This run uses the IHP SG13G2 PDK with a modified .lib file. The gates' delay, capacitance and power values were changed, so the results differ from those of the original IHP SG13G2. The other PDK files (.lef, .gds, wire RC) are unchanged.

$ cat src/rtl/placar_truco.sv
// rtl/placar_truco.sv - truco game score keeper with mao de onze/ferro flags and games-won counters
//
// Purpose: accumulates per-hand points for teams A and B up to TARGET, declares the
// game winner, counts games won (saturating) and flags mao de onze / mao de ferro.
// Ports:
//   Clk, Clr_n        clock (rising edge), asynchronous active-low reset
//   S, V              hand points (non-zero = valid for one cycle), hand winner (0 = A, 1 = B)
//   NewGame           synchronous restart: zero both scores, enter PLAY, keep games counters
//   ScoreA, ScoreB    current game scores
//   HandAck           one-cycle pulse after an accepted hand result
//   MaoOnze/MaoOnzeTeam/MaoFerro  decoded from registered scores while in PLAY
//   GameOver, Winner  game decided and its winner
//   GamesA, GamesB    games won per team, saturating
module placar_truco #(
  parameter int TARGET = 12,
  parameter int GW     = 4
) (
  input  logic          Clk,
  input  logic          Clr_n,
  input  logic [3:0]    S,
  input  logic          V,
  input  logic          NewGame,
  output logic [4:0]    ScoreA,
  output logic [4:0]    ScoreB,
  output logic          HandAck,
  output logic          MaoOnze,
  output logic          MaoOnzeTeam,
  output logic          MaoFerro,
  output logic          GameOver,
  output logic          Winner,
  output logic [GW-1:0] GamesA,
  output logic [GW-1:0] GamesB
);

  typedef enum logic {PLAY = 1'b0, OVER = 1'b1} state_t;

  localparam logic [4:0]    TGT     = 5'(TARGET);
  localparam logic [4:0]    TGT_M1  = 5'(TARGET - 1);
  localparam logic [GW-1:0] GAMES_MAX = {GW{1'b1}};

  state_t        state, state_nx;
  logic [4:0]    score_a, score_b, score_a_nx, score_b_nx;
  logic          ack, ack_nx;
  logic          winner, winner_nx;
  logic [GW-1:0] games_a, games_b, games_a_nx, games_b_nx;

  logic [4:0]    base;
  logic [5:0]    sum;
  logic [4:0]    sat;
  logic          a_m1, b_m1;

  // Sum at 6 bits so 31 + 15 cannot wrap before saturation.
  always_comb begin
    base = V ? score_b : score_a;
    sum  = {1'b0, base} + {2'b00, S};
    sat  = (sum >= {1'b0, TGT}) ? TGT : sum[4:0];
  end

  always_comb begin
    state_nx   = state;
    score_a_nx = score_a;
    score_b_nx = score_b;
    ack_nx     = 1'b0;
    winner_nx  = winner;
    games_a_nx = games_a;
    games_b_nx = games_b;
    if (NewGame) begin
      // NewGame has priority over a hand arriving on the same edge.
      state_nx   = PLAY;
      score_a_nx = 5'd0;
      score_b_nx = 5'd0;
      winner_nx  = 1'b0;
    end else if (state == PLAY && S != 4'd0) begin
      ack_nx = 1'b1;
      if (V) score_b_nx = sat;
      else   score_a_nx = sat;
      if (sat == TGT) begin
        state_nx  = OVER;
        winner_nx = V;
        if (V) begin
          if (games_b != GAMES_MAX) games_b_nx = games_b + 1'b1;
        end else begin
          if (games_a != GAMES_MAX) games_a_nx = games_a + 1'b1;
        end
      end
    end
  end

  always_ff @(posedge Clk or negedge Clr_n) begin
    if (!Clr_n) begin
      state   <= PLAY;
      score_a <= 5'd0;
      score_b <= 5'd0;
      ack     <= 1'b0;
      winner  <= 1'b0;
      games_a <= '0;
      games_b <= '0;
    end else begin
      state   <= state_nx;
      score_a <= score_a_nx;
      score_b <= score_b_nx;
      ack     <= ack_nx;
      winner  <= winner_nx;
      games_a <= games_a_nx;
      games_b <= games_b_nx;
    end
  end

  always_comb begin
    a_m1        = (score_a == TGT_M1);
    b_m1        = (score_b == TGT_M1);
    ScoreA      = score_a;
    ScoreB      = score_b;
    HandAck     = ack;
    GameOver    = (state == OVER);
    Winner      = (state == OVER) & winner;
    GamesA      = games_a;
    GamesB      = games_b;
    MaoOnze     = (state == PLAY) & (a_m1 ^ b_m1);
    MaoOnzeTeam = (state == PLAY) & (a_m1 ^ b_m1) & b_m1;
    MaoFerro    = (state == PLAY) & a_m1 & b_m1;
  end

endmodule

$ cat config.mk
export PLATFORM = ihp-sg13g2
export DESIGN_NAME = placar_truco
export DESIGN_NICKNAME = d
export VERILOG_FILES = /design/src/rtl/placar_truco.sv
export SDC_FILE = /design/constraint.sdc
export NUM_CORES = 1
export LEC_CHECK = 0
export BUFFER_PORTS_ARGS = -buffer_cell sg13g2_buf_2
export CAP_MARGIN = 20
export CORE_MARGIN = 17
export CORE_UTILIZATION = 29
export DETAILED_ROUTE_END_ITERATION = 12
export LIB_FILES = /design/modified/sg13g2_stdcell_typ_1p20V_25C.lib
export PLACE_DENSITY = 0.49
export SETUP_SLACK_MARGIN = 0.05
export SLEW_MARGIN = 25
export SYNTH_ARGS = -nofsm -noshare
export SYNTH_HDL_FRONTEND = slang
export SYNTH_SLANG_ARGS = --single-unit
$ cat constraint.sdc
create_clock -name Clk -period 1.6 [get_ports Clk]
set_input_delay 0.4 -clock Clk [delete_from_list [all_inputs] [get_ports Clk]]
set_output_delay 0.4 -clock Clk [all_outputs]
set_load 0.01 [all_outputs]
$ cat ihp-sg13g2_excerpts/config.mk
# From ihp-sg13g2/config.mk (excerpt)
# The design's config.mk overrides what is set with ?=.
export DONT_USE_CELLS += \
sg13g2_lgcp_1 \
sg13g2_sighold \
sg13g2_slgcp_1 \
sg13g2_dfrbp_2
export CORE_MARGIN ?= 17.5
export PLACE_DENSITY ?= 0.65
export MIN_ROUTING_LAYER    ?= Metal2
export MAX_ROUTING_LAYER    ?= Metal5
$ cat ihp-sg13g2_excerpts/tech.lef
# From ihp-sg13g2/lef/sg13g2_tech.lef (excerpt)
LAYER Metal2
  TYPE ROUTING ;
  DIRECTION VERTICAL ;
  PITCH 0.48 ;
  WIDTH 0.20 ;
END Metal2
LAYER Metal3
  TYPE ROUTING ;
  DIRECTION HORIZONTAL ;
  PITCH 0.42 ;
  WIDTH 0.20 ;
END Metal3
LAYER Metal4
  TYPE ROUTING ;
  DIRECTION VERTICAL ;
  PITCH 0.48 ;
  WIDTH 0.20 ;
END Metal4
LAYER Metal5
  TYPE ROUTING ;
  DIRECTION HORIZONTAL ;
  PITCH 0.42 ;
  WIDTH 0.20 ;
END Metal5
# From ihp-sg13g2/lef/sg13g2_stdcell.lef (excerpt)
SITE CoreSite
  CLASS CORE ;
  SIZE 0.48 BY 3.78 ;
END CoreSite
$ cat ihp-sg13g2_excerpts/setRC.tcl
# From ihp-sg13g2/setRC.tcl (excerpt)
# Resistance in kohm and capacitance in pF, per um of wire. Final timing uses extracted values instead.
set_layer_rc -layer Metal2 -resistance 2.53519E-03 -capacitance 1.69121E-04
set_layer_rc -layer Metal3 -resistance 1.54329E-03 -capacitance 1.82832E-04
set_layer_rc -layer Metal4 -resistance 6.31424E-04 -capacitance 1.66454E-04
set_layer_rc -layer Metal5 -resistance 6.84051E-04 -capacitance 8.57431E-05
set_wire_rc -signal -resistance 2.07259E-03 -capacitance 1.73072E-04
set_wire_rc -clock -resistance 2.48603E-03 -capacitance 1.44812E-04
$ cat ihp-sg13g2_excerpts/modified/cells.lib
/* Modified .lib (not the original IHP SG13G2 values) */
/* An excerpt, not the whole library; the values are the modified ones that the flow read. It holds,
   for a selection of cell families, the type with the most instances after synthesis of the first
   run. Some cells of the worst setup path after synthesis of the first run are included. Some of
   that path's arcs have their delay table, with only the index points near the path's slews and
   loads. The other tables are samples, cut to their first index points. Everything else is left
   out. */
/* /design/modified/sg13g2_stdcell_typ_1p20V_25C.lib (modified) */
library (sg13g2_stdcell_typ_1p20V_25C) {
  delay_model : table_lookup;
  capacitive_load_unit (1,pf);
  leakage_power_unit : "1pW";
  time_unit : "1ns";
  voltage_unit : "1V";
  input_threshold_pct_fall : 50;
  input_threshold_pct_rise : 50;
  nom_voltage : 1.2;
  output_threshold_pct_fall : 50;
  output_threshold_pct_rise : 50;
  slew_lower_threshold_pct_fall : 20;
  slew_lower_threshold_pct_rise : 20;
  slew_upper_threshold_pct_fall : 80;
  slew_upper_threshold_pct_rise : 80;
  power_lut_template (POWER_7x7ds1) {
    variable_1 : input_transition_time;
    variable_2 : total_output_net_capacitance;
  }
  lu_table_template (TIMING_DELAY_7x7ds1) {
    variable_1 : input_net_transition;
    variable_2 : total_output_net_capacitance;
  }
  power_lut_template (passive_POWER_7x1ds1) {
    variable_1 : input_transition_time;
  }
  cell (sg13g2_a21oi_1) {
    area : 9.072;
    cell_leakage_power : 97.3055;
    pin (Y) {
      direction : "output";
      function : "!((A1*A2)+B1)";
    }
    pin (A1) {
      direction : "input";
      capacitance : 0.00241114;
      rise_capacitance : 0.00238874;
      fall_capacitance : 0.00243354;
    }
    pin (A2) {
      direction : "input";
      capacitance : 0.00243959;
      rise_capacitance : 0.00247666;
      fall_capacitance : 0.00240253;
    }
    pin (B1) {
      direction : "input";
      capacitance : 0.00230263;
      rise_capacitance : 0.00235904;
      fall_capacitance : 0.00224623;
    }
  }
  cell (sg13g2_a21oi_2) {
    area : 14.5152;
    pin (Y) {
      direction : "output";
      function : "!((A1*A2)+B1)";
      timing () {
        related_pin : "A1";
        timing_sense : negative_unate;
        timing_type : combinational;
        cell_rise (TIMING_DELAY_7x7ds1) {
          index_1 ("0.0966, 0.174, 0.3294");
          index_2 ("0.001, 0.0468, 0.078");
          values ( \
            "0.100947, 0.316339, 0.452753", \
            "0.120359, 0.357032, 0.495161", \
            "0.142783, 0.428556, 0.576" \
          );
        }
      }
    }
    pin (A1) {
      direction : "input";
      capacitance : 0.00465043;
      rise_capacitance : 0.00460649;
      fall_capacitance : 0.00469437;
    }
    pin (A2) {
      direction : "input";
      capacitance : 0.00486422;
      rise_capacitance : 0.00493709;
      fall_capacitance : 0.00479136;
    }
    pin (B1) {
      direction : "input";
      capacitance : 0.00451209;
      rise_capacitance : 0.00462532;
      fall_capacitance : 0.00439885;
    }
  }
  cell (sg13g2_and2_1) {
    area : 9.072;
    cell_leakage_power : 152.747;
    pin (X) {
      direction : "output";
      function : "(A*B)";
      timing () {
        related_pin : "A";
        timing_sense : positive_unate;
        timing_type : combinational;
        cell_rise (TIMING_DELAY_7x7ds1) {
          index_1 ("0.0186, 0.0966");
          index_2 ("0.001, 0.0234, 0.039");
          values ( \
            "0.0603307, 0.122925, 0.162694", \
            "0.0896234, 0.153103, 0.192804" \
          );
        }
      }
    }
    pin (A) {
      direction : "input";
      capacitance : 0.00266969;
      rise_capacitance : 0.00267159;
      fall_capacitance : 0.00266778;
    }
    pin (B) {
      direction : "input";
      capacitance : 0.00266293;
      rise_capacitance : 0.00271897;
      fall_capacitance : 0.00260688;
    }
  }
  cell (sg13g2_buf_1) {
    area : 7.2576;
    cell_leakage_power : 114.73;
    pin (X) {
      direction : "output";
      function : "A";
    }
    pin (A) {
      direction : "input";
      capacitance : 0.00244446;
      rise_capacitance : 0.00247615;
      fall_capacitance : 0.00241277;
    }
  }
  cell (sg13g2_buf_16) {
    area : 45.36;
    pin (X) {
      direction : "output";
      function : "A";
      timing () {
        related_pin : "A";
        timing_sense : positive_unate;
        timing_type : combinational;
        cell_rise (TIMING_DELAY_7x7ds1) {
          index_1 ("0.0186, 0.0966");
          index_2 ("0.001, 0.3744, 0.624");
          values ( \
            "0.0503726, 0.116948, 0.156603", \
            "0.084249, 0.151898, 0.19147" \
          );
        }
      }
    }
    pin (A) {
      direction : "input";
      capacitance : 0.0184139;
      rise_capacitance : 0.0187227;
      fall_capacitance : 0.0181051;
    }
  }
  cell (sg13g2_dfrbpq_1) {
    area : 48.9888;
    cell_leakage_power : 551.357;
    pin (Q) {
      direction : "output";
      function : "IQ";
      timing () {
        related_pin : "CLK";
        timing_sense : non_unate;
        timing_type : rising_edge;
        cell_rise (TIMING_DELAY_7x7ds1) {
          index_1 ("0.0186, 0.0966, 0.174");
          index_2 ("0.001, 0.0234, 0.039");
          values ( \
            "0.128176, 0.181676, 0.217195", \
            "0.158984, 0.212956, 0.24857", \
            "0.180033, 0.233905, 0.26951" \
          );
        }
      }
    }
    pin (CLK) {
      direction : "input";
      capacitance : 0.00216035;
      rise_capacitance : 0.00231609;
      fall_capacitance : 0.00197865;
      internal_power () {
        rise_power (passive_POWER_7x1ds1) {
          index_1 ("0.0186, 0.0966");
          values ( \
            "0.00972118, 0.00938124" \
          );
        }
      }
    }
    pin (D) {
      direction : "input";
      capacitance : 0.0011073;
      rise_capacitance : 0.00109943;
      fall_capacitance : 0.00111518;
    }
    pin (RESET_B) {
      direction : "input";
      capacitance : 0.00396759;
      rise_capacitance : 0.00397534;
      fall_capacitance : 0.00396114;
    }
    ff (IQ,IQN) {
      clear : "RESET_B'";
      clocked_on : "CLK";
      next_state : "D";
    }
  }
  cell (sg13g2_inv_1) {
    area : 5.4432;
    cell_leakage_power : 55.4428;
    pin (Y) {
      direction : "output";
      function : "!(A)";
      timing () {
        related_pin : "A";
        timing_sense : negative_unate;
        timing_type : combinational;
        cell_rise (TIMING_DELAY_7x7ds1) {
          index_1 ("0.0186, 0.0966, 0.174");
          index_2 ("0.001, 0.0234");
          values ( \
            "0.0211816, 0.0874438", \
            "0.0410284, 0.1312", \
            "0.0509431, 0.165861" \
          );
        }
      }
    }
    pin (A) {
      direction : "input";
      capacitance : 0.00275275;
      rise_capacitance : 0.00280243;
      fall_capacitance : 0.00270308;
    }
  }
  cell (sg13g2_mux2_1) {
    area : 18.144;
    cell_leakage_power : 155.194;
    pin (X) {
      direction : "output";
      function : "(!S*A0)+(S*A1)";
      timing () {
        related_pin : "A0";
        timing_sense : positive_unate;
        timing_type : combinational;
        cell_rise (TIMING_DELAY_7x7ds1) {
          index_1 ("0.0186, 0.0966, 0.174");
          index_2 ("0.001, 0.0234");
          values ( \
            "0.0754296, 0.142855", \
            "0.109336, 0.177079", \
            "0.13241, 0.201005" \
          );
        }
      }
      internal_power () {
        related_pin : "S";
        rise_power (POWER_7x7ds1) {
          index_1 ("0.0186, 0.0966, 0.174");
          index_2 ("0.001, 0.0234, 0.039");
          values ( \
            "0.00798756, 0.00832249, 0.00834669", \
            "0.00790718, 0.00822512, 0.00827651", \
            "0.00787972, 0.00813536, 0.00818957" \
          );
        }
      }
    }
    pin (A0) {
      direction : "input";
      capacitance : 0.00214102;
      rise_capacitance : 0.00217372;
      fall_capacitance : 0.00210832;
    }
    pin (A1) {
      direction : "input";
      capacitance : 0.00222115;
      rise_capacitance : 0.00225371;
      fall_capacitance : 0.00218859;
    }
    pin (S) {
      direction : "input";
      capacitance : 0.00388874;
      rise_capacitance : 0.00392437;
      fall_capacitance : 0.0038531;
    }
  }
  cell (sg13g2_nand2_1) {
    area : 7.2576;
    cell_leakage_power : 48.7474;
    pin (Y) {
      direction : "output";
      function : "!(A*B)";
      internal_power () {
        related_pin : "B";
        rise_power (POWER_7x7ds1) {
          index_1 ("0.0186, 0.0966");
          index_2 ("0.001, 0.0234");
          values ( \
            "0.00138107, 0.00148553", \
            "0.00127306, 0.00138915" \
          );
        }
      }
    }
    pin (A) {
      direction : "input";
      capacitance : 0.00210673;
      rise_capacitance : 0.00213718;
      fall_capacitance : 0.00207628;
    }
    pin (B) {
      direction : "input";
      capacitance : 0.00217403;
      rise_capacitance : 0.0022601;
      fall_capacitance : 0.00208795;
    }
  }
  cell (sg13g2_nand4_1) {
    area : 10.8864;
    pin (Y) {
      direction : "output";
      function : "!(A*B*C*D)";
      timing () {
        related_pin : "C";
        timing_sense : negative_unate;
        timing_type : combinational;
        cell_fall (TIMING_DELAY_7x7ds1) {
          index_1 ("0.0186, 0.0966");
          index_2 ("0.001, 0.0234, 0.039");
          values ( \
            "0.100571, 0.326535, 0.482119", \
            "0.133147, 0.36462, 0.520733" \
          );
        }
      }
    }
    pin (A) {
      direction : "input";
      capacitance : 0.00209585;
      rise_capacitance : 0.0021188;
      fall_capacitance : 0.00207289;
    }
    pin (B) {
      direction : "input";
      capacitance : 0.00219755;
      rise_capacitance : 0.0022681;
      fall_capacitance : 0.00212699;
    }
    pin (C) {
      direction : "input";
      capacitance : 0.00221122;
      rise_capacitance : 0.00229105;
      fall_capacitance : 0.0021314;
    }
    pin (D) {
      direction : "input";
      capacitance : 0.00218952;
      rise_capacitance : 0.00227853;
      fall_capacitance : 0.00210052;
    }
  }
  cell (sg13g2_nor2_1) {
    area : 7.2576;
    cell_leakage_power : 58.8757;
    pin (Y) {
      direction : "output";
      function : "!(A+B)";
    }
    pin (A) {
      direction : "input";
      capacitance : 0.00297987;
      rise_capacitance : 0.00295194;
      fall_capacitance : 0.0030078;
    }
    pin (B) {
      direction : "input";
      capacitance : 0.00286068;
      rise_capacitance : 0.00293291;
      fall_capacitance : 0.00278843;
    }
  }
  cell (sg13g2_nor2_2) {
    area : 10.8864;
    pin (Y) {
      direction : "output";
      function : "!(A+B)";
      timing () {
        related_pin : "A";
        timing_sense : negative_unate;
        timing_type : combinational;
        cell_fall (TIMING_DELAY_7x7ds1) {
          index_1 ("0.0186, 0.0966");
          index_2 ("0.001, 0.0234");
          values ( \
            "0.027428, 0.0589476", \
            "0.0567123, 0.106681" \
          );
        }
      }
    }
    pin (A) {
      direction : "input";
      capacitance : 0.00568725;
      rise_capacitance : 0.00564245;
      fall_capacitance : 0.00573206;
    }
    pin (B) {
      direction : "input";
      capacitance : 0.00549223;
      rise_capacitance : 0.0056361;
      fall_capacitance : 0.00534836;
    }
  }
  cell (sg13g2_o21ai_1) {
    area : 9.072;
    cell_leakage_power : 64.5864;
    pin (Y) {
      direction : "output";
      function : "!((A1+A2)*B1)";
      timing () {
        related_pin : "A2";
        timing_sense : negative_unate;
        timing_type : combinational;
        cell_rise (TIMING_DELAY_7x7ds1) {
          index_1 ("0.0966, 0.174");
          index_2 ("0.001, 0.0234");
          values ( \
            "0.123056, 0.352789", \
            "0.151959, 0.401513" \
          );
        }
        cell_fall (TIMING_DELAY_7x7ds1) {
          index_1 ("0.174, 0.3294, 0.6408");
          index_2 ("0.001, 0.0234");
          values ( \
            "0.10538, 0.276713", \
            "0.126423, 0.341893", \
            "0.148267, 0.440203" \
          );
        }
      }
    }
    pin (A1) {
      direction : "input";
      capacitance : 0.0023938;
      rise_capacitance : 0.00245957;
      fall_capacitance : 0.00232803;
    }
    pin (A2) {
      direction : "input";
      capacitance : 0.00237183;
      rise_capacitance : 0.00250455;
      fall_capacitance : 0.0022391;
    }
    pin (B1) {
      direction : "input";
      capacitance : 0.00227884;
      rise_capacitance : 0.00234273;
      fall_capacitance : 0.00221494;
    }
  }
  cell (sg13g2_or2_1) {
    area : 9.072;
    cell_leakage_power : 99.9586;
    pin (X) {
      direction : "output";
      function : "(A+B)";
      timing () {
        related_pin : "A";
        timing_sense : positive_unate;
        timing_type : combinational;
        cell_rise (TIMING_DELAY_7x7ds1) {
          index_1 ("0.0186, 0.0966");
          index_2 ("0.001, 0.0234");
          values ( \
            "0.0614397, 0.133352", \
            "0.101948, 0.174431" \
          );
        }
      }
    }
    pin (A) {
      direction : "input";
      capacitance : 0.00212313;
      rise_capacitance : 0.002115;
      fall_capacitance : 0.00213124;
    }
    pin (B) {
      direction : "input";
      capacitance : 0.00197552;
      rise_capacitance : 0.00202011;
      fall_capacitance : 0.00193093;
    }
  }
  cell (sg13g2_tielo) {
    area : 7.2576;
    cell_leakage_power : 35.8658;
    pin (L_LO) {
      direction : "output";
      function : "0";
    }
  }
  cell (sg13g2_xnor2_1) {
    area : 14.5152;
    cell_leakage_power : 118.808;
    pin (Y) {
      direction : "output";
      function : "!(A^B)";
      timing () {
        related_pin : "A";
        timing_sense : non_unate;
        timing_type : combinational;
        cell_rise (TIMING_DELAY_7x7ds1) {
          index_1 ("0.0186, 0.0966, 0.174");
          index_2 ("0.001, 0.0234, 0.039");
          values ( \
            "0.0647314, 0.221834, 0.328853", \
            "0.097506, 0.260114, 0.367566", \
            "0.117866, 0.293177, 0.401557" \
          );
        }
      }
    }
    pin (A) {
      direction : "input";
      capacitance : 0.004385;
      rise_capacitance : 0.00441088;
      fall_capacitance : 0.00435911;
    }
    pin (B) {
      direction : "input";
      capacitance : 0.00396888;
      rise_capacitance : 0.0039855;
      fall_capacitance : 0.00395227;
    }
  }
}
Results with the modified .lib:
## Yosys cells after proc, flatten, opt, wreduce, memory -nomap -nowiden

Cells that the tools add are included.

- Reductions and logical operators: 10
- Mux-type cells: 16
- Shift operators: 0
- $mul: 0
- Add/subtract/negate cells: 3
- $lt $le $gt $ge: 1
- Divide/modulo/power cells: 0
- Bitwise logic cells: 9
- Eq/ne operators: 6

Operator list:

| operator | number |
|---|---|
| 2-to-1 mux 5 bit | 8 |
| equality test 5 x 4 -> 1 bit, second input constant | 3 |
| AND reduction 5 bit | 2 |
| adder 4 x 1 -> 4 bit, second input constant | 2 |
| 2-to-1 mux 1 bit | 8 |
| != test 4 bit, second input constant | 2 |
| adder 5 x 4 -> 6 bit | 1 |
| >= comparator 6 x 4 -> 1 bit, second input constant | 1 |
| AND reduction 2 bit | 3 |
| nonzero test 2 bit | 3 |
| AND 1 bit | 5 |
| nonzero test 4 bit | 1 |
| NOT 1 bit | 3 |
| != test 2 x 1 -> 1 bit, second input constant | 1 |
| logical AND 1 bit | 1 |
| bitwise XOR 1 bit | 1 |

- Bits in latches: 0
- Bits in read-only memories: 0
- RAM bits: 0
- Register bits after elaboration: 21
- Logic and storage cells: 52
- Bits of input ports: 8
- Output and inout port bits: 24
- Memories kept: 0

## Logic depth before layout (Yosys ltp)

Gate-level depths: netlist of the first run.

- Depth after elaboration: 8
- Gate-level depth with buffers: 8
- Gate-level depth less buffers: 6

## Least setup slack after synthesis of the first run

OpenSTA, ideal clock, no wires.

- Path kind: in2reg
- From: input V
- To: register games_b[3], in the netlist GamesB[3]
- Arrival: 1538 ps
- Stages on the path: 8
- Required time: 1485 ps
- Path buffers: 2
- Setup time: 115 ps
- Path slack: -52 ps
- Cells stage by stage: buf_16 -> nor2_2 -> a221oi_1 -> o21ai_1 -> a21oi_2 -> buf_4 -> nand4_1 -> o21ai_1

- Word-level cells in the longest chain between the ends: 6

RTL lines:

| item | RTL line | source |
|---|---|---|
| start, declared | 21 | `input logic V,` |
| 2-to-1 mux 5 bit | 54 | `base = V ? score_b : score_a;` |
| adder 5 x 4 -> 6 bit | 55 | `sum = {1'b0, base} + {2'b00, S};` |
| >= comparator 6 x 4 -> 1 bit | 56 | `sat = (sum >= {1'b0, TGT}) ? TGT : sum[4:0];` |
| 2-to-1 mux 5 bit | 56 |  |
| equality test 5 x 4 -> 1 bit | 77 | `if (sat == TGT) begin` |
| AND reduction 5 bit (no source line) * | n/a |  |
| end signal, assigned | 105 | `games_b <= games_b_nx;` |
| end, declared | 45 | `logic [GW-1:0] games_a, games_b, games_a_nx, games_b_nx;` |

Mark *: on every way between the ends. The rest lies on a longest branch, timed or not.
A chain may end at the register's enable or synchronous reset.

## Final worst setup path of the first run

- From: input S[0]
- To: register score_a[0], in the netlist ScoreA[0]

- Word-level cells in the longest chain between the ends: 6
- Elaborated cells on any way between the ends: 10
- Those cells by class: 1 x add/sub; 1 x order compare; 4 x mux; 4 x reduce/logical

RTL lines:

| item | RTL line | source |
|---|---|---|
| start, declared | 20 | `input logic [3:0] S,` |
| adder 5 x 4 -> 6 bit | 55 |  |
| >= comparator 6 x 4 -> 1 bit | 56 |  |
| 2-to-1 mux 5 bit | 56 |  |
| 2-to-1 mux 5 bit | 75 | `if (V) score_b_nx = sat;` |
| 2-to-1 mux 5 bit | 73 | `end else if (state == PLAY && S != 4'd0) begin` |
| 2-to-1 mux 5 bit | 67 | `if (NewGame) begin` |
| end signal, assigned | 100 | `score_a <= score_a_nx;` |
| end, declared | 42 | `logic [4:0] score_a, score_b, score_a_nx, score_b_nx;` |

Several ways; a longest one is shown, not always the timed one. The select of a mux whose other input is x is not followed.

## Cells and area after synthesis of the first run, for the excerpt's cell types

Instances and area:

| library cell | number | area of all instances (um^2) |
|---|---|---|
| dfrbpq_1 | 19 | 930.8 |
| nand2_1 | 18 | 130.6 |
| o21ai_1 | 14 | 127.0 |
| inv_1 | 12 | 65.3 |
| mux2_1 | 11 | 199.6 |
| nor2_1 | 11 | 79.8 |
| a21oi_1 | 6 | 54.4 |
| and2_1 | 5 | 45.4 |
| nand4_1 | 4 | 43.5 |
| buf_1 | 4 | 29.0 |
| a21oi_2 | 3 | 43.5 |
| or2_1 | 3 | 27.2 |
| xnor2_1 | 2 | 29.0 |
| buf_16 | 1 | 45.4 |
| nor2_2 | 1 | 10.9 |
| tielo | 1 | 7.3 |
| types not in the excerpt (15) | 39 | 422.7 |
| total | 154 | 2291.5 |

## Cell delays on the worst setup path before layout of the first run

OpenSTA, ideal clock, no wires.

- Path kind: in2reg
- Arrival at the input port: 0.4000 ns

Arcs:

| library cell | timing arc | transitions | slew at the input (ns) | fanout | load capacitance (pF) | arc delay (ns) |
|---|---|---|---|---|---|---|
| buf_16 | A -> X | rise -> rise | 0.0000 | 10 | 0.0308 | 0.0476 |
| nor2_2 | A -> Y | rise -> fall | 0.0187 | 2 | 0.0050 | 0.0331 |
| a221oi_1 | A2 -> Y | fall -> rise | 0.0332 | 4 | 0.0104 | 0.3119 |
| o21ai_1 | A2 -> Y | rise -> fall | 0.2958 | 2 | 0.0068 | 0.1754 |
| a21oi_2 | A1 -> Y | fall -> rise | 0.1174 | 3 | 0.0089 | 0.1441 |
| buf_4 | A -> X | rise -> rise | 0.1146 | 10 | 0.0233 | 0.1242 |
| nand4_1 | C -> Y | rise -> fall | 0.0396 | 2 | 0.0061 | 0.1610 |
| o21ai_1 | A2 -> Y | fall -> rise | 0.1397 | 1 | 0.0011 | 0.1402 |

- Arrival: 1.5376 ns
- Required time: 1.4851 ns
- Path slack: -0.0525 ns

Results with the modified .lib:
==> flow_summary.json, run 1 <==
{
  "outcome": "finished clean",
  "criticalPathCategory": "in2reg",
  "worst_setup_path_start_kind": "input pin",
  "ant_nets": 0,
  "setup-violations-final": 0,
  "power_mw": 1.250,
  "slew_headroom_pct": 90.05,
  "nNetsFinal": 248,
  "cts_root_buffer": "sg13g2_buf_4",
  "syn_avg_cell_area_sq_um": 14.88,
  "antenna_cells": 0,
  "count_of_routing_violations_after_the_opening_detailed_route_iteration": 67,
  "worst_r2r_path_depth": 9,
  "drv_cap": 0,
  "htree_levels": 2,
  "route.vias.total": 1348,
  "holdPathEnd": "GamesB[3]",
  "critical_path.endpoint_type": "flip-flop",
  "grt_pass1_vias": 1382,
  "post_synth_mux_area_share_pct": 8.710,
  "vias_per_cell": 5.640,
  "critPathRequiredTime_ns": 1.67,
  "dieWidth_um": 122.9,
  "finalWirelength_mm": 5.488,
  "clock_path_buffers": 2,
  "grt_antenna_before_repair": 0,
  "final_layout_size_suffix_gt1_share_pct": 24.69,
  "clock_tree_from_tritoncts": "done",
  "gpl.final_weighted_congestion": 0.4657,
  "finalHoldViolCount": 0,
  "achievable-frequency_mhz": 644.6,
  "post-dp-hpwl_mm": 4.203,
  "synth_comb_area_leader": "simple AND/OR/NAND/NOR gates",
  "areaGrowthSynthToFinish_pct": 35.23,
  "floorplan.die_area_sq_um": 15100,
  "number_of_clock_sinks_seen_by_cts": 19,
  "grt_first_pass_wirelength_mm": 8.884,
  "rr_startpoint": "ScoreB[0]",
  "nWellTaps": 0,
  "layout.cell_area.non_filler_sq_um": 3099,
  "cts.reportedPaths.clkPinSlew_ns": 0.03,
  "cts.hold.buffers_added": 0,
  "worst_hold_path_type": "reg2reg",
  "max_fanout_violation_count": 0,
  "route.detailed.drc": 0,
  "clk-insertion-delay-late_ns": 0.17,
  "placementRows": 23,
  "place_ws_ns": -0.2013,
  "synth_compound_area_share_pct": 12.75,
  "ys_warn_count": 1,
  "cellPowerDensity_nw_per_um2": 403.5,
  "globalRoute.totalOverflow": 0,
  "timing.critical_path.fanout_max": 3,
  "finClkSkew_ns": 0.004349,
  "synth_cell_types": 31,
  "synth-seq-area-share_pct": 40.62,
  "cp.arrival_ns": 1.62,
  "worst_slack_ns": 0.04856,
  "floorplan.die.height_um": 122.9,
  "regToRegSetupSlack_ns": 0.11,
  "globalRouteTotalUtil_pct": 5.053,
  "peak_supply_drop_uv": 2542,
  "maximum_number_of_pins_on_one_net_before_global_route_repair": 9,
  "synth_simple_gate_area_share_pct": 28.98,
  "final_period_minus_worst_setup_slack_ns": 1.551,
  "post_synth_inst_count": 154,
  "max_slew.worst_pin.slew_ns": 0.2495,
  "detailedRoute.firstPassIterationCount": 6,
  "port-buffer-count": 29,
  "final_min_period_over_clock_period_pct": 96.97,
  "yosys.area_share.xor_xnor_pct": 1.900,
  "core_area_sq_um": 7679,
  "holdCritStartpoint": "GamesB[3]",
  "regToRegEndpoint": "GamesA[1]",
  "numCtsBuffers": 5,
  "grt_setup_unrepaired": "true",
  "power.static_leakage_nw": 199.9,
  "initial_standard_cell_utilization_of_the_core_pct": 29.84,
  "io_pins": 32,
  "placed_area_sq_um": 2756,
  "yosys_register_bits": 19,
  "mappedNetlistArea_sq_um": 2292,
  "timing.final.max_slew_violations": 0,
  "detail_route.wl_per_cell_um": 22.96,
  "min_delay_path_depth": 2
}
timing repair:
action	CTS	global route
pin swaps	5	14
setup buffers	19	6
gates resized for setup	4	10
endpoints found under the setup margin	6	16
stage by stage:
step | utilization (%) | std cells | hold slack [ns] | TNS [ns]
6_report | 40.36 | 239 | 0.2796 | 0
5_1_grt | 40.36 | 239 | 0.2975 | -0.03566
4_1_cts | 39.18 | 238 | 0.2823 | 0
3_5_place_dp | 35.89 | 213 | 0.2742 | -1.522
3_3_place_gp | 35.89 | 213 | 0.2606 | -0.9127
2_1_floorplan | - | 155 | 0.2599 | -0.07154
cell type report:
cell class,instances,area [sq um]
Fill cell,498,4580
Tie cell,2,14.52
Timing Repair Buffer,84,767.5
Inverter,12,65.32
Sequential cell,19,930.8
Clock buffer,6,79.83
Multi-Input combinational cell,116,1241
layout by cell type (no fill, tap or decap), types with 2 or more instances in the layout:
cell	synthesis	final
sg13g2_dfrbpq_1	19	19
sg13g2_and2_1	5	5
sg13g2_nand2b_1	5	4
sg13g2_nor2b_1	2	2
sg13g2_xnor2_1	2	2
sg13g2_nor4_1	4	2
sg13g2_inv_1	12	12
sg13g2_nand3_1	3	3
sg13g2_nor2_1	11	11
sg13g2_nor3_1	10	10
sg13g2_nor4_2	0	2
sg13g2_a21oi_1	6	4
sg13g2_a21oi_2	3	5
sg13g2_buf_4	1	5
sg13g2_o21ai_1	14	14
sg13g2_nand4_1	4	4
sg13g2_mux2_1	11	11
sg13g2_tielo	1	2
sg13g2_or2_1	3	3
sg13g2_or3_1	2	2
sg13g2_nand2_1	18	17
sg13g2_buf_8	0	3
sg13g2_buf_1	4	42
sg13g2_a221oi_1	3	3
sg13g2_nand3b_1	3	3
sg13g2_buf_2	0	39
sequential cells by signal, indices dropped and copies added, names as in the netlist:
signal and cells:
GamesB 4, ScoreB 4, HandAck 1, winner 1
GameOver 1, ScoreA 4, GamesA 4
report_power, final:
part,total (mW),internal (mW),switching (mW)
Clock,0.175,0.0790,0.0961
Combinational,0.325,0.148,0.177
Sequential,0.750,0.682,0.0685
cells in the mapped netlist (all sizes together):
| master | instances | share of area (%) |
|---|---|---|
| or2 | 4 | 1.7 |
| mux2 | 11 | 8.7 |
| nand2 | 18 | 5.7 |
| nand3b | 3 | 1.7 |
| a22oi | 1 | 0.47 |
| and4 | 1 | 0.63 |
| xnor2 | 2 | 1.3 |
| nand2b | 5 | 2.0 |
| and3 | 1 | 0.55 |
| tielo | 1 | 0.32 |
| buf | 6 | 3.9 |
| o21ai | 14 | 5.5 |
| a221oi | 3 | 1.9 |
| a21oi | 9 | 4.3 |
| nand3 | 3 | 1.2 |
| or3 | 2 | 1.1 |
| and2 | 5 | 2.0 |
| nor4 | 4 | 1.9 |
| nor2 | 12 | 4.0 |
| a21o | 1 | 0.55 |
| dfrbpq | 19 | 41 |
| nor2b | 2 | 0.79 |
| inv | 12 | 2.9 |
| xor2 | 1 | 0.63 |
| nor3 | 10 | 4.0 |
| nand4 | 4 | 1.9 |
per-layer routing:
metal	vias up	wire length (um)	track usage (%)
Metal4	0	55	0
Metal1	717	-	-
Metal5	-	0	0
Metal2	617	3307	14.39
Metal3	14	2126	6.843
cell families after synthesis:
family / Yosys count
compound gates: 28
xor+xnor: 3
buf+inv: 18
flops: 19
mux: 11
other cells: 1
simple gates: 74
worst max-delay path, stage by stage:
cell and delay (ns):
sg13g2_buf_16 0.05, sg13g2_a21oi_2 0.11, sg13g2_a221oi_1 0.15, sg13g2_buf_2 0.10, sg13g2_o21ai_1 0.17, sg13g2_a21oi_2 0.18
sg13g2_buf_2 0.11, sg13g2_o21ai_1 0.15, sg13g2_a21o_1 0.20
worst max path at each step:
| stage | end | startpoint | slack [ns] | depth (start not counted) |
|---|---|---|---|---|
| after floorplan | GamesB[3] | V | -0.04 | 8 |
| after global placement | GamesB[3] | S[0] | -0.10 | 8 |
| after detailed placement | GamesA[3] | S[0] | -0.20 | 9 |
| after CTS | GamesB[3] | S[0] | 0.05 | 8 |
| after global routing | ScoreA[0] | S[0] | -0.02 | 9 |
| final | ScoreA[0] | S[0] | 0.05 | 9 |
(Power assumes the default switching activity.)
==> run 2, diff against run 1 <==
Settings changed: CORE_UTILIZATION 29 to 49, GPL_TIMING_DRIVEN set to 0, PLACE_DENSITY 0.49 to 0.76.
Results with the modified .lib:
==> flow_summary.json, run 2 (same netlist as run 1, synthesis figures left out) <==
{
  "grt_pass1_vias": 1285,
  "post-dp-hpwl_mm": 3.603,
  "failed_checks": "setup timing",
  "metal4RoutedLength_um": 401,
  "metal4_usage_pct": 0,
  "nFillCells": 213,
  "cp.arrival_ns": 1.70,
  "busiest_layer": "Metal2",
  "cts.reportedPaths.clkPinSlew_ns": 0.05,
  "final_layout_size_suffix_gt1_share_pct": 28.90,
  "number_of_clock_sinks_seen_by_cts": 19,
  "route.detailed.drc": 0,
  "maximum_number_of_pins_on_one_net_before_global_route_repair": 9,
  "grt_setup_unrepaired": "true",
  "cts_root_buffer": "sg13g2_buf_2",
  "globalRoute.totalOverflow": 0,
  "worst_hold_path_type": "reg2reg",
  "final_min_period_over_clock_period_pct": 101.9,
  "outcome": "finished with violations",
  "placed_area_sq_um": 2622,
  "wl_metal2_mm": 2.826,
  "worst_slack_ns": -0.03019,
  "critPathRequiredTime_ns": 1.67,
  "initial_standard_cell_utilization_of_the_core_pct": 52.69,
  "gpl.final_weighted_congestion": 0.4794,
  "numCtsBuffers": 5,
  "timing.final.max_slew_violations": 0,
  "htree_levels": 2,
  "final_period_minus_worst_setup_slack_ns": 1.630,
  "floorplan.die.height_um": 102.4,
  "wl_metal3_mm": 2.130,
  "clock_tree_from_tritoncts": "done",
  "areaGrowthSynthToFinish_pct": 31.59,
  "holdCritStartpoint": "GamesB[3]",
  "grt_util_metal2_pct": 19.12,
  "detailedRoute.firstPassIterationCount": 4,
  "port-buffer-count": 28,
  "count_of_routing_violations_after_the_opening_detailed_route_iteration": 158,
  "antenna_cells": 0,
  "nNetsFinal": 227,
  "clock_path_buffers": 2,
  "vias_per_cell": 6.266,
  "peak_supply_drop_uv": 3029,
  "grt_antenna_before_repair": 0,
  "worst_setup_path_start_kind": "input pin",
  "max_slew.worst_pin.slew_ns": 0.2868,
  "rr_startpoint": "ScoreA[0]",
  "route.vias.total": 1366,
  "min_delay_path_depth": 2,
  "setup_tns_ns": -0.05028,
  "critical_path.endpoint_type": "flip-flop",
  "core_area_sq_um": 4349,
  "worst_r2r_path_depth": 9,
  "timing.critical_path.fanout_max": 8,
  "area_occupied_by_multi_input_gates_sq_um": 1272,
  "holdPathEnd": "GamesB[3]",
  "clk-insertion-delay-late_ns": 0.16,
  "ant_nets": 0,
  "globalRouteTotalUtil_pct": 7.040,
  "criticalPathCategory": "in2reg",
  "cts.hold.buffers_added": 0,
  "layout_commonest_cell": "sg13g2_buf_2",
  "power.static_leakage_nw": 76.38,
  "finalHoldViolCount": 0,
  "setup-violations-final": 4,
  "achievable-frequency_mhz": 613.4,
  "drv_cap": 0,
  "io_pins": 32,
  "floorplan.die_area_sq_um": 10480,
  "slew_headroom_pct": 88.56,
  "regToRegSetupSlack_ns": 0.05,
  "seq_area_sq_um": 932.6,
  "finalHoldWorstSlack_ns": 0.2788,
  "gr-usage-metal3_pct": 10.24,
  "layout.cell_area.non_filler_sq_um": 3016,
  "nWellTaps": 0,
  "finalWirelength_mm": 5.377,
  "regToRegEndpoint": "GamesA[2]",
  "most-common-layout-cells": "37 x sg13g2_buf_2, 25 x sg13g2_buf_1, 18 x sg13g2_dfrbpq_1",
  "grt_first_pass_wirelength_mm": 8.301,
  "max_fanout_violation_count": 0,
  "placementRows": 17,
  "detail_route.wl_per_cell_um": 24.67,
  "dieWidth_um": 102.4,
  "cellPowerDensity_nw_per_um2": 399.7,
  "finClkSkew_ns": 0.008830
}
==> run 2: worst max path at each step <==
stage / from / endpoint / depth (start not counted)
6_report: V / GamesA[2] / 11
5_1_grt: S[0] / GamesA[2] / 10
4_1_cts: V / GamesA[2] / 11
3_5_place_dp: V / GamesA[3] / 10
3_3_place_gp: S[0] / GamesB[3] / 8
2_1_floorplan: V / GamesB[3] / 8
==> run 2: repair_timing <==
item	in CTS	in global routing
pin swaps	10	15
setup endpoints to repair	16	16
hold endpoints to repair	0	0
gates resized for setup	14	18
setup buffers	17	5
==> run 2: where the power goes <==
group | internal, mW | switching [mW]
Clock | 0.0448 | 0.0876
Combinational | 0.147 | 0.178
Sequential | 0.680 | 0.0679
Total | 0.872 | 0.333
==> run 2: cell type report <==
| cell class | count | share of cell area [%] |
|---|---|---|
| Tie cell | 2 | 0.4813 |
| Clock buffer | 6 | 1.745 |
| Timing Repair Buffer | 57 | 19.49 |
| Inverter | 12 | 2.226 |
| Buffer | 6 | 2.948 |
| Sequential cell | 19 | 30.93 |
| Multi-Input combinational cell | 116 | 42.18 |
==> run 2: through the flow <==
stage	power [mW]	setup WS (ns)	utilization, %	cells
floorplan	0.9048	-0.03856	-	155
global placement	1.016	-0.3271	58.78	183
detailed placement	1.035	-0.4897	60.28	192
CTS	1.189	0.04137	66.29	214
global route	1.287	-0.1326	69.34	218
finish	1.205	-0.03019	69.34	218
==> run 2: per-layer routing <==
metal   share of wire (%)  vias to the layer above
Metal5               0.35                        -
Metal4                7.5                        3
Metal3                 40                       83
Metal2                 53                      606
Metal1                  -                      674
==> run 2: critical path: stages <==
cell and delay (ns):
sg13g2_buf_16 0.05, sg13g2_buf_16 0.06, sg13g2_buf_1 0.09, sg13g2_buf_4 0.10, sg13g2_a22oi_1 0.16, sg13g2_o21ai_1 0.18
sg13g2_a21oi_2 0.16, sg13g2_buf_4 0.12, sg13g2_buf_8 0.07, sg13g2_nand4_1 0.15, sg13g2_mux2_1 0.16
==> run 3, diff against run 2 <==
Settings changed: RECOVER_POWER set to 100.
Results with the modified .lib:
==> flow_summary.json, run 3 (same netlist as run 1, synthesis figures left out) <==
{
  "finClkSkew_ns": 0.008759,
  "grt_first_pass_wirelength_mm": 8.301,
  "regToRegEndpoint": "GamesA[2]",
  "timing.critical_path.fanout_max": 8,
  "placementRows": 17,
  "worst_path_largest_cell_delay_ns": 0.18,
  "vias_per_cell": 6.280,
  "initial_standard_cell_utilization_of_the_core_pct": 52.69,
  "placed_area_sq_um": 2622,
  "critical_path.cell_chain": "buf_16 -> buf_16 -> buf_1 -> buf_4 -> a22oi_1 -> o21ai_1 -> a21oi_2 -> buf_4 -> buf_8 -> nand4_1 -> mux2_1",
  "nNetsFinal": 227,
  "numCtsBuffers": 5,
  "route.vias.total": 1369,
  "floorplan.die_area_sq_um": 10480,
  "dieWidth_um": 102.4,
  "regToRegSetupSlack_ns": 0.04,
  "final_core_utilization_pct": 68.84,
  "finalHoldViolCount": 0,
  "max_fanout_violation_count": 0,
  "slew_headroom_pct": 88.20,
  "cellPowerDensity_nw_per_um2": 398.9,
  "gpl.final_weighted_congestion": 0.4794,
  "maximum_number_of_pins_on_one_net_before_global_route_repair": 9,
  "detail_route.wl_per_cell_um": 24.47,
  "grt_antenna_before_repair": 0,
  "worst_path_max_delay_cell": "sg13g2_o21ai_1",
  "worstPathBufferInverterCount": 6,
  "count_of_routing_violations_after_the_opening_detailed_route_iteration": 142,
  "most-common-layout-cells": "37 x sg13g2_buf_1, 25 x sg13g2_buf_2, 18 x sg13g2_dfrbpq_1",
  "cts.reportedPaths.clkPinSlew_ns": 0.05,
  "antenna_cells": 0,
  "failed_checks": "setup timing",
  "holdPathEnd": "GamesB[3]",
  "final_layout_size_suffix_gt1_share_pct": 23.39,
  "nWellTaps": 0,
  "worst_slack_ns": -0.03585,
  "worst_path_dominant_cell_family": "compound AO/OA/AOI/OAI gates",
  "clk-insertion-delay-late_ns": 0.16,
  "ant_nets": 0,
  "detailedRoute.firstPassIterationCount": 4,
  "port-buffer-count": 28,
  "finalWirelength_mm": 5.335,
  "post-dp-hpwl_mm": 3.603,
  "grt_pass1_vias": 1285,
  "worst_setup_path_start_kind": "input pin",
  "areaGrowthSynthToFinish_pct": 30.64,
  "rr_startpoint": "ScoreA[0]",
  "final_period_minus_worst_setup_slack_ns": 1.636,
  "floorplan.die.height_um": 102.4,
  "place_ws_ns": -0.4897,
  "clock_tree_from_tritoncts": "done",
  "grt_setup_unrepaired": "true",
  "layout.cell_area.non_filler_sq_um": 2994,
  "drv_cap": 0,
  "max_slew.worst_pin.slew_ns": 0.2958,
  "globalRoute.totalOverflow": 0,
  "critPathRequiredTime_ns": 1.67,
  "core_area_sq_um": 4349,
  "cts_root_buffer": "sg13g2_buf_2",
  "min_delay_path_depth": 2,
  "setup_tns_ns": -0.05844,
  "achievable-frequency_mhz": 611.3,
  "layout_commonest_cell": "sg13g2_buf_1",
  "cp.arrival_ns": 1.71,
  "route.detailed.drc": 0,
  "worst_r2r_path_depth": 9,
  "holdCritStartpoint": "GamesB[3]",
  "globalRouteTotalUtil_pct": 7.040,
  "power.static_leakage_nw": 75.48,
  "criticalPathCategory": "in2reg",
  "critical_path.endpoint_type": "flip-flop",
  "number_of_clock_sinks_seen_by_cts": 19,
  "clock_path_buffers": 2,
  "io_pins": 32,
  "outcome": "finished with violations",
  "final_min_period_over_clock_period_pct": 102.2,
  "timing.final.max_slew_violations": 0,
  "worst_hold_path_type": "reg2reg",
  "setup-violations-final": 4,
  "htree_levels": 2,
  "peak_supply_drop_uv": 3027
}
## run 3: changes by cell type in the layout (fill, tap and decap cells not counted)
| cell | before | now |
|---|---|---|
| sg13g2_buf_1 | 25 | 37 |
| sg13g2_buf_2 | 37 | 25 |
## run 3: worst register-to-register path, delay by kind of cell (launching register included)
kind	cells	stage delay, ns
buffers and inverters	3	0.32
DFF	1	0.20
and+or+nand+nor	2	0.23
AOI/OAI and AO/OA	3	0.56
muxes	1	0.16
## run 3: area by class of cell
cell class / instances / area, sq um
Inverter: 12 / 67.13
Tie cell: 2 / 14.52
Multi-Input combinational cell: 116 / 1272
Buffer: 6 / 88.91
Sequential cell: 19 / 932.6
Fill cell: 222 / 1355
Timing Repair Buffer: 57 / 566.1
Clock buffer: 6 / 52.62
## run 3: per-layer routing
| metal | global-route usage (%) | vias up | routed length, um |
|---|---|---|---|
| Metal1 | - | 676 | - |
| Metal4 | 0 | 5 | 342 |
| Metal3 | 10.24 | 84 | 2133 |
| Metal5 | 0 | - | 24 |
| Metal2 | 19.12 | 604 | 2835 |
## run 3: through the flow
step	hold slack (ns)	cells	total power, mW
2_1_floorplan	0.2599	155	0.9048
3_3_place_gp	0.2596	183	1.016
3_5_place_dp	0.2677	192	1.035
4_1_cts	0.2795	214	1.189
5_1_grt	0.3186	218	1.275
6_report	0.2766	218	1.194
## run 3: worst max path at each step
stage          start        end  depth (start not counted)
6_report           V  GamesA[2]                         11
5_1_grt         S[0]  GamesA[2]                         10
3_5_place_dp       V  GamesA[3]                         10
4_1_cts            V  GamesA[2]                         11
3_3_place_gp    S[0]  GamesB[3]                          8
2_1_floorplan      V  GamesB[3]                          8
## run 3: where the power goes
group	total, mW	internal, mW	switching, mW
registers	0.747	0.680	0.0667
clock network	0.132	0.0448	0.0876
logic	0.315	0.137	0.178
## run 3: timing repair
action	4_1_cts	5_1_grt
gates resized for setup	14	18
pin swaps	10	15
hold buffers	0	0
setup buffers	17	5
endpoints found under the hold margin	0	0
cloned	0	0
setup endpoints to repair	16	16
